## config.mk

```make
export PLATFORM = asap7
export DESIGN_NAME = nco_cfg_loader_flat
export DESIGN_NICKNAME = d
export VERILOG_FILES = /design/src/rtl/nco_cfg_pkg.sv /design/src/rtl/nco_cfg_loader_if.sv /design/src/rtl/nco_cfg_chreg.sv /design/src/rtl/nco_cfg_loader.sv /design/src/flat_wrapper.sv
export SDC_FILE = /design/constraint.sdc
export NUM_CORES = 2
export LEC_CHECK = 0
export ABC_AREA = 1
export BUFFER_PORTS_ARGS = -buffer_cell BUFx2_ASAP7_75t_R
export CORE_MARGIN = 2
export CORE_UTILIZATION = 35
export CORNER = TC
export CTS_BUF_LIST = BUFx4_ASAP7_75t_R
export CTS_CLUSTER_SIZE = 14
export DETAILED_ROUTE_END_ITERATION = 16
export GPL_ROUTABILITY_DRIVEN = 0
export SLEW_MARGIN = 10
export SYNTH_ARGS = -nofsm -noshare
export SYNTH_HDL_FRONTEND = slang
export SYNTH_SLANG_ARGS = --single-unit
```

## constraint.sdc

```tcl
# times in ps, capacitances in fF
create_clock -name clk -period 15370 [get_ports clk]
set_clock_uncertainty 10 [all_clocks]
set_input_delay 3074 -clock clk [delete_from_list [all_inputs] [get_ports clk]]
set_output_delay 3074 -clock clk [all_outputs]
set_load 1 [all_outputs]
```

## src/rtl/nco_cfg_pkg.sv

```systemverilog
// Shared constants for the NCO control-word loader.
// Holds the header sync byte and field positions, the parser state encoding,
// the packet timeout and a saturating error-count helper.
package nco_cfg_pkg;

  localparam logic [7:0] SYNC      = 8'hA5;
  localparam int         CH_LSB    = 16;
  localparam int         CH_W      = 3;
  localparam int         DEFER_BIT = 15;

  localparam int             TO_W    = 10;
  localparam logic [TO_W-1:0] TIMEOUT = 10'd1023;

  typedef enum logic [2:0] {
    S_IDLE,
    S_CAR,
    S_COD,
    S_PHA,
    S_COMMIT
  } state_t;

  // Error counter never wraps.
  function automatic logic [7:0] sat_inc(input logic [7:0] v);
    return (v == 8'hFF) ? 8'hFF : v + 8'd1;
  endfunction

endpackage

```

## src/rtl/nco_cfg_loader_if.sv

```systemverilog
// Valid/ready stream carrying 32-bit control words from the USB3 receive FIFO.
//   in_data  : stream word
//   in_valid : in_data valid (master)
//   in_ready : word accepted when in_valid & in_ready (slave)
interface nco_cfg_loader_if;
  logic [31:0] in_data;
  logic        in_valid;
  logic        in_ready;

  modport master (output in_data, in_valid, input in_ready);
  modport slave  (input in_data, in_valid, output in_ready);
endinterface

```

## src/rtl/nco_cfg_chreg.sv

```systemverilog
// One NCO channel's register set: shadow words, active (output) words and the
// deferred-update pending flag.
//   wr_shadow : load shadow from *_in; pending <= defer
//   wr_direct : copy shadow -> active (immediate update, one cycle after wr_shadow)
//   apply     : epoch strobe; copies shadow -> active if pending
//   car/cod/pha, pending, upd : registered outputs
module nco_cfg_chreg #(
  parameter int DW = 28
) (
  input  logic          clk,
  input  logic          rst,
  input  logic          wr_shadow,
  input  logic          defer,
  input  logic          wr_direct,
  input  logic          apply,
  input  logic [DW-1:0] car_in,
  input  logic [DW-1:0] cod_in,
  input  logic [DW-1:0] pha_in,
  output logic [DW-1:0] car,
  output logic [DW-1:0] cod,
  output logic [DW-1:0] pha,
  output logic          pending,
  output logic          upd
);

  logic [DW-1:0] sh_car, sh_cod, sh_pha;

  // Statement order sets priority: apply reads the old shadow, and a shadow
  // write in the same cycle re-arms pending so a coincident deferred commit
  // waits for the next strobe. An immediate write clears pending.
  always_ff @(posedge clk or posedge rst) begin
    if (rst) begin
      sh_car  <= '0;
      sh_cod  <= '0;
      sh_pha  <= '0;
      car     <= '0;
      cod     <= '0;
      pha     <= '0;
      pending <= 1'b0;
      upd     <= 1'b0;
    end else begin
      upd <= 1'b0;
      if (apply && pending) begin
        car     <= sh_car;
        cod     <= sh_cod;
        pha     <= sh_pha;
        pending <= 1'b0;
        upd     <= 1'b1;
      end
      if (wr_direct) begin
        car <= sh_car;
        cod <= sh_cod;
        pha <= sh_pha;
        upd <= 1'b1;
      end
      if (wr_shadow) begin
        sh_car  <= car_in;
        sh_cod  <= cod_in;
        sh_pha  <= pha_in;
        pending <= defer;
      end
    end
  end

endmodule

```

## src/rtl/nco_cfg_loader.sv

```systemverilog
// Parses header + 3 payload words from the control stream and loads the
// per-channel carrier frequency, code frequency and code phase of the NCO bank,
// either immediately or deferred to the next apply_strobe.
//   clk, rst     : clock, async active-high reset
//   s            : control-word stream (slave side)
//   apply_strobe : epoch pulse committing all pending channels
//   fre_carrier, fre_1023k, pha_1023k : ch k at [k*DW +: DW]
//   upd          : per-channel 1-cycle pulse when active words change
//   pending      : per-channel deferred update held
//   err_cnt      : saturating count of dropped/aborted packets
module nco_cfg_loader
  import nco_cfg_pkg::*;
#(
  parameter int NUM_CH = 8,
  parameter int DW     = 28
) (
  input  logic                 clk,
  input  logic                 rst,
  nco_cfg_loader_if.slave      s,
  input  logic                 apply_strobe,
  output logic [NUM_CH*DW-1:0] fre_carrier,
  output logic [NUM_CH*DW-1:0] fre_1023k,
  output logic [NUM_CH*DW-1:0] pha_1023k,
  output logic [NUM_CH-1:0]    upd,
  output logic [NUM_CH-1:0]    pending,
  output logic [7:0]           err_cnt
);

  state_t          state;
  logic            in_ready_q;
  logic [CH_W-1:0] st_ch;
  logic            st_defer;
  logic [DW-1:0]   st_car, st_cod, st_pha;
  logic [TO_W-1:0] to_cnt;
  logic [NUM_CH-1:0] ch_sel, wr_shadow, direct_q;
  logic            accept;

  assign s.in_ready = in_ready_q;
  assign accept     = s.in_valid & in_ready_q;

  always_comb begin
    ch_sel        = '0;
    ch_sel[st_ch] = 1'b1;
  end

  // Staging regs shield the shadow from partial packets; the shadow is only
  // written during COMMIT.
  assign wr_shadow = (state == S_COMMIT) ? ch_sel : '0;

  always_ff @(posedge clk or posedge rst) begin
    if (rst) begin
      state      <= S_IDLE;
      in_ready_q <= 1'b1;
      st_ch      <= '0;
      st_defer   <= 1'b0;
      st_car     <= '0;
      st_cod     <= '0;
      st_pha     <= '0;
      to_cnt     <= '0;
      err_cnt    <= '0;
      direct_q   <= '0;
    end else begin
      // Immediate updates copy shadow->active the cycle after COMMIT.
      direct_q <= (state == S_COMMIT && !st_defer) ? ch_sel : '0;
      case (state)
        S_IDLE: begin
          if (accept) begin
            if (s.in_data[31:24] == SYNC) begin
              st_ch    <= s.in_data[CH_LSB +: CH_W];
              st_defer <= s.in_data[DEFER_BIT];
              to_cnt   <= '0;
              state    <= S_CAR;
            end else begin
              err_cnt <= sat_inc(err_cnt);
            end
          end
        end
        S_CAR, S_COD, S_PHA: begin
          if (accept) begin
            to_cnt <= '0;
            case (state)
              S_CAR:   begin st_car <= s.in_data[DW-1:0]; state <= S_COD; end
              S_COD:   begin st_cod <= s.in_data[DW-1:0]; state <= S_PHA; end
              default: begin
                st_pha     <= s.in_data[DW-1:0];
                state      <= S_COMMIT;
                in_ready_q <= 1'b0;
              end
            endcase
          end else if (to_cnt == TIMEOUT - 1'b1) begin
            to_cnt  <= '0;
            err_cnt <= sat_inc(err_cnt);
            state   <= S_IDLE;
          end else begin
            to_cnt <= to_cnt + 1'b1;
          end
        end
        default: begin
          state      <= S_IDLE;
          in_ready_q <= 1'b1;
        end
      endcase
    end
  end

  for (genvar k = 0; k < NUM_CH; k++) begin : g_ch
    nco_cfg_chreg #(.DW(DW)) u_ch (
      .clk       (clk),
      .rst       (rst),
      .wr_shadow (wr_shadow[k]),
      .defer     (st_defer),
      .wr_direct (direct_q[k]),
      .apply     (apply_strobe),
      .car_in    (st_car),
      .cod_in    (st_cod),
      .pha_in    (st_pha),
      .car       (fre_carrier[k*DW +: DW]),
      .cod       (fre_1023k[k*DW +: DW]),
      .pha       (pha_1023k[k*DW +: DW]),
      .pending   (pending[k]),
      .upd       (upd[k])
    );
  end

endmodule

```

## src/flat_wrapper.sv

```systemverilog
// flat-port wrapper written by rule: the top's interface ports become plain ports
module nco_cfg_loader_flat import nco_cfg_pkg::*;
#(
  parameter int NUM_CH = 8,
  parameter int DW     = 28
)
  (clk, rst, apply_strobe, fre_carrier, fre_1023k, pha_1023k, upd, pending, err_cnt, s_in_data, s_in_valid, s_in_ready);
  nco_cfg_loader_if s_i ();
  input  logic clk;
  input  logic rst;
  input  logic apply_strobe;
  output logic [NUM_CH*DW-1:0] fre_carrier;
  output logic [NUM_CH*DW-1:0] fre_1023k;
  output logic [NUM_CH*DW-1:0] pha_1023k;
  output logic [NUM_CH-1:0] upd;
  output logic [NUM_CH-1:0] pending;
  output logic [7:0] err_cnt;
  input wire logic [$bits(s_i.in_data)-1:0] s_in_data;
  input wire logic [$bits(s_i.in_valid)-1:0] s_in_valid;
  output wire logic [$bits(s_i.in_ready)-1:0] s_in_ready;
  assign s_i.in_data = s_in_data;
  assign s_i.in_valid = s_in_valid;
  assign s_in_ready = s_i.in_ready;
  nco_cfg_loader #(.NUM_CH(NUM_CH), .DW(DW)) u_core (.clk(clk), .rst(rst), .s(s_i), .apply_strobe(apply_strobe), .fre_carrier(fre_carrier), .fre_1023k(fre_1023k), .pha_1023k(pha_1023k), .upd(upd), .pending(pending), .err_cnt(err_cnt));
endmodule
```

==> impl_metrics.csv <==
group,metric,value,unit
floorplanning,core.rowCount,189,
global_routing,grt_pass1_wl,34410,um
clock_tree,clkLatencyLatePin,148,ps
finish,layout.nets,7923,
sta,hold_violations,0,
floorplanning,die_w,55.37,um
logic_synthesis,syn_area,923.6,um2
critical_path,crit_chain,"BUFx2 -> INVx4 -> BUFx3 -> BUFx6f -> BUFx3 -> BUFx3 -> BUFx16f -> BUFx16f",
routing,vias,60055,
routing,ant_nets,0,
floorplanning,boundaryPins,733,
finish,post-route-util,41.34,%
routing,wl,24020,um
sta,timing.setup.tns,0,ps
pwr,cellPowerDensity,230.5,nW/um2
critical_path,cp_slowest_cell,"BUFx3",
global_routing,overflow,0,
sta,max_slew_margin,10.98,%
critical_path,critPathLaunchType,"input port",
logic_synthesis,synth.area.top_cells,"DFFASRHQNx1 61%, NAND2x1 13%, OAI21x1 8.9%",
finish,antenna_cells,0,
finish,final_cells,8622,
critical_path,cp_num_buf_inv,8,
clock_tree,cts_resized,0,
hold_path,worst_hold_path_type,"reg -> reg",
logic_synthesis,synth_cells,5635,
finish,syn_to_final_growth,17.18,%
clock_tree,clock-sinks,1478,
logic_synthesis,async_reset_ff_share,100.0,%
clock_tree,clkTransAtPathRegs,17,ps
clock_tree,postCtsSetupBuffers,0,
hold_path,min_from,"u_core.err_cnt[7]",
clock_tree,cts_tree,"built",
logic_synthesis,yosysTopAreaCell,"DFFASRHQNx1",
clock_tree,cts_htree_levels,5,
sta,drv_slew,0,
critical_path,slowest_delay,118,ps
routing,drt_pass1_iterations,4,
routing,drt_iter0_drc,1383,
global_routing,grtUsageTotal,9.150,%
sta,fmax,281.5,MHz
critical_path,path_class,"in -> async",
logic_synthesis,ys_types,28,
sta,period_needed,3553,ps
clock_tree,cts_buffers,278,
pwr,vdd_ir_drop_max,68.86,uV
critical_path,cp-startpoint,"rst",
clock_tree,clk_root_buffer_cell,"BUFx4",
flow_run,cap_viol_max_count,0,
global_routing,grt_max_degree,100,
clock_tree,cts_buffer_depth,4,
sta,post-route-period-util,23.11,%
place,dp_hpwl,17170,um
sta,worstMarginPinSlew,284.9,ps
critical_path,worstPathMaxFanout,83,
critical_path,critPathCaptureType,"asynchronous set/reset pin",
logic_synthesis,yosysSeqAreaShare,60.66,%
logic_synthesis,ys_seq_elements,1478,
clock_tree,ctsHoldBuffers,0,
routing,drcViolationCount,0,
place,placedCellCount,8172,
finish,drive_above_1_share,24.62,%
critical_path,crit_family,"buffers and inverters",
critical_path,crit_top_cell,"BUFx3",
logic_synthesis,syn_avg_cell_area,0.1639,um2
floorplanning,start_util,35.28,%
place,portBuffers,732,
pwr,leakage,870.5,nW
routing,vias_per_cell,6.965,
critical_path,r2r-start,"u_core.state[2]",
floorplanning,die-area,3066,um2
pwr,power,0.0002495,W
critical_path,crit_arrival,3705,ps
sta,setup_viol,0,
global_routing,grt_pass1_vias,51943,
routing,drt-wirelength-per-cell,2.786,um
logic_synthesis,synth_top_cell_area_share,60.66,%
run_status,outcome,"finished clean",
critical_path,crit_required,15523,ps
floorplanning,die_h,55.37,um
logic_synthesis,synth_flop_cell,"DFFASRHQNx1",
logic_synthesis,synth_warnings,1,
floorplanning,coreArea,2618,um2
sta,rsz0062_at_grt,"false",
## metrics by stage
step / hold slack, ps / cell area (um2) / setup slack (ps)
6_report: 45.85 / 1082 / 11817
5_1_grt: 48.41 / 1082 / 11815
4_1_cts: 46.10 / 1081 / 11872
3_5_place_dp: 46.43 / 1037 / 11706
3_3_place_gp: 45.93 / 1037 / 11712
2_1_floorplan: 43.71 / 988.2 / 6692
## power by group
part,switching [W],internal [W]
Clock,0.0000426,0.0000464
Combinational,0.0000362,0.0000157
Sequential,0.00000715,0.000100
## per-layer routing
metal | GRT usage (%) | share of wire, % | wire length, um | up-vias
M1 | - | - | - | 20483
M2 | 21.46 | 37 | 8986 | 35117
M3 | 18.12 | 48 | 11510 | 3653
M4 | 3.202 | 11 | 2629 | 802
M5 | 2.195 | 3.7 | 894 | 0
M6 | 0 | 0 | 0 | 0
M7 | 0 | 0 | 0 | -
## cell type report
type | instances | area, um2
clock buffer | 396 | 40.42
clock inverter | 50 | 3.178
fill | 12826 | 1536
inverter | 803 | 35.27
multi-input combinational | 3017 | 297.5
sequential | 1478 | 560.3
tap | 569 | 16.59
tie | 1478 | 64.65
timing repair buffer | 831 | 64.41
## state kept, by name, indices dropped and copies added (netlist names), 10 cells and up
signal and cells:
u_core.g_ch.u_ch.car 224, u_core.g_ch.u_ch.cod 224, u_core.g_ch.u_ch.pha 224, u_core.g_ch.u_ch.sh_car 224, u_core.g_ch.u_ch.sh_cod 224, u_core.g_ch.u_ch.sh_pha 224
u_core.st_car 28, u_core.st_cod 28, u_core.st_pha 28, u_core.to_cnt 10
## cell families after synthesis
logic type	Yosys count	synth area share (%)
xor+xnor	14	0.2431
compound gates	1496	17.58
other cells	1	0.004736
flops	1478	60.66
buf+inv	1139	7.121
simple gates	1507	14.39
## final timing paths
kind                                                 end  slack, ps  cells after the start
max                           u_core.g_ch[6].u_ch.car[2]      11817                      8
min                                    u_core.err_cnt[7]         46                      1
max reg2reg                u_core.g_ch[0].u_ch.sh_pha[3]      14730                      8
min reg2reg                            u_core.err_cnt[7]         46                      1
max in group clk              u_core.g_ch[1].u_ch.cod[1]      11952                      8
min in group asynchronous        u_core.g_ch[0].u_ch.upd       2951                      2
## layout by cell type (no fill, tap or decap)
| cell | count |
|---|---|
| BUFx16f | 2 |
| XNOR2x2 | 2 |
| BUFx10 | 2 |
| INVx2 | 42 |
| INVx3 | 6 |
| INVx5 | 3 |
| AOI21x1 | 23 |
| OR3x1 | 2 |
| NOR2x1 | 116 |
| AND3x1 | 12 |
| BUFx24 | 2 |
| DFFASRHQNx1 | 1478 |
| OA21x2 | 672 |
| NAND2x1 | 1357 |
| XOR2x2 | 12 |
| NAND3x1 | 2 |
| OAI21x1 | 706 |
| AND2x2 | 2 |
| INVx4 | 4 |
| TIEHIx1 | 1478 |
| AND2x4 | 9 |
| INVx1 | 798 |
| OAI22x1 | 7 |
| NOR2x2 | 1 |
| OR4x1 | 2 |
| AO21x1 | 88 |
| AND4x1 | 1 |
| BUFx2 | 732 |
| AND3x4 | 3 |
| BUFx3 | 76 |
| BUFx4 | 396 |
| BUFx6f | 17 |
## Yosys cell counts, types with 23 or more instances
master	count
AO21x1	88
AOI21x1	23
BUFx2	187
BUFx3	78
BUFx4f	29
BUFx6f	37
DFFASRHQNx1	1478
INVx1	799
NAND2x1	1357
NOR2x1	116
OA21x2	672
OAI21x1	706
(Power assumes the default switching activity.)
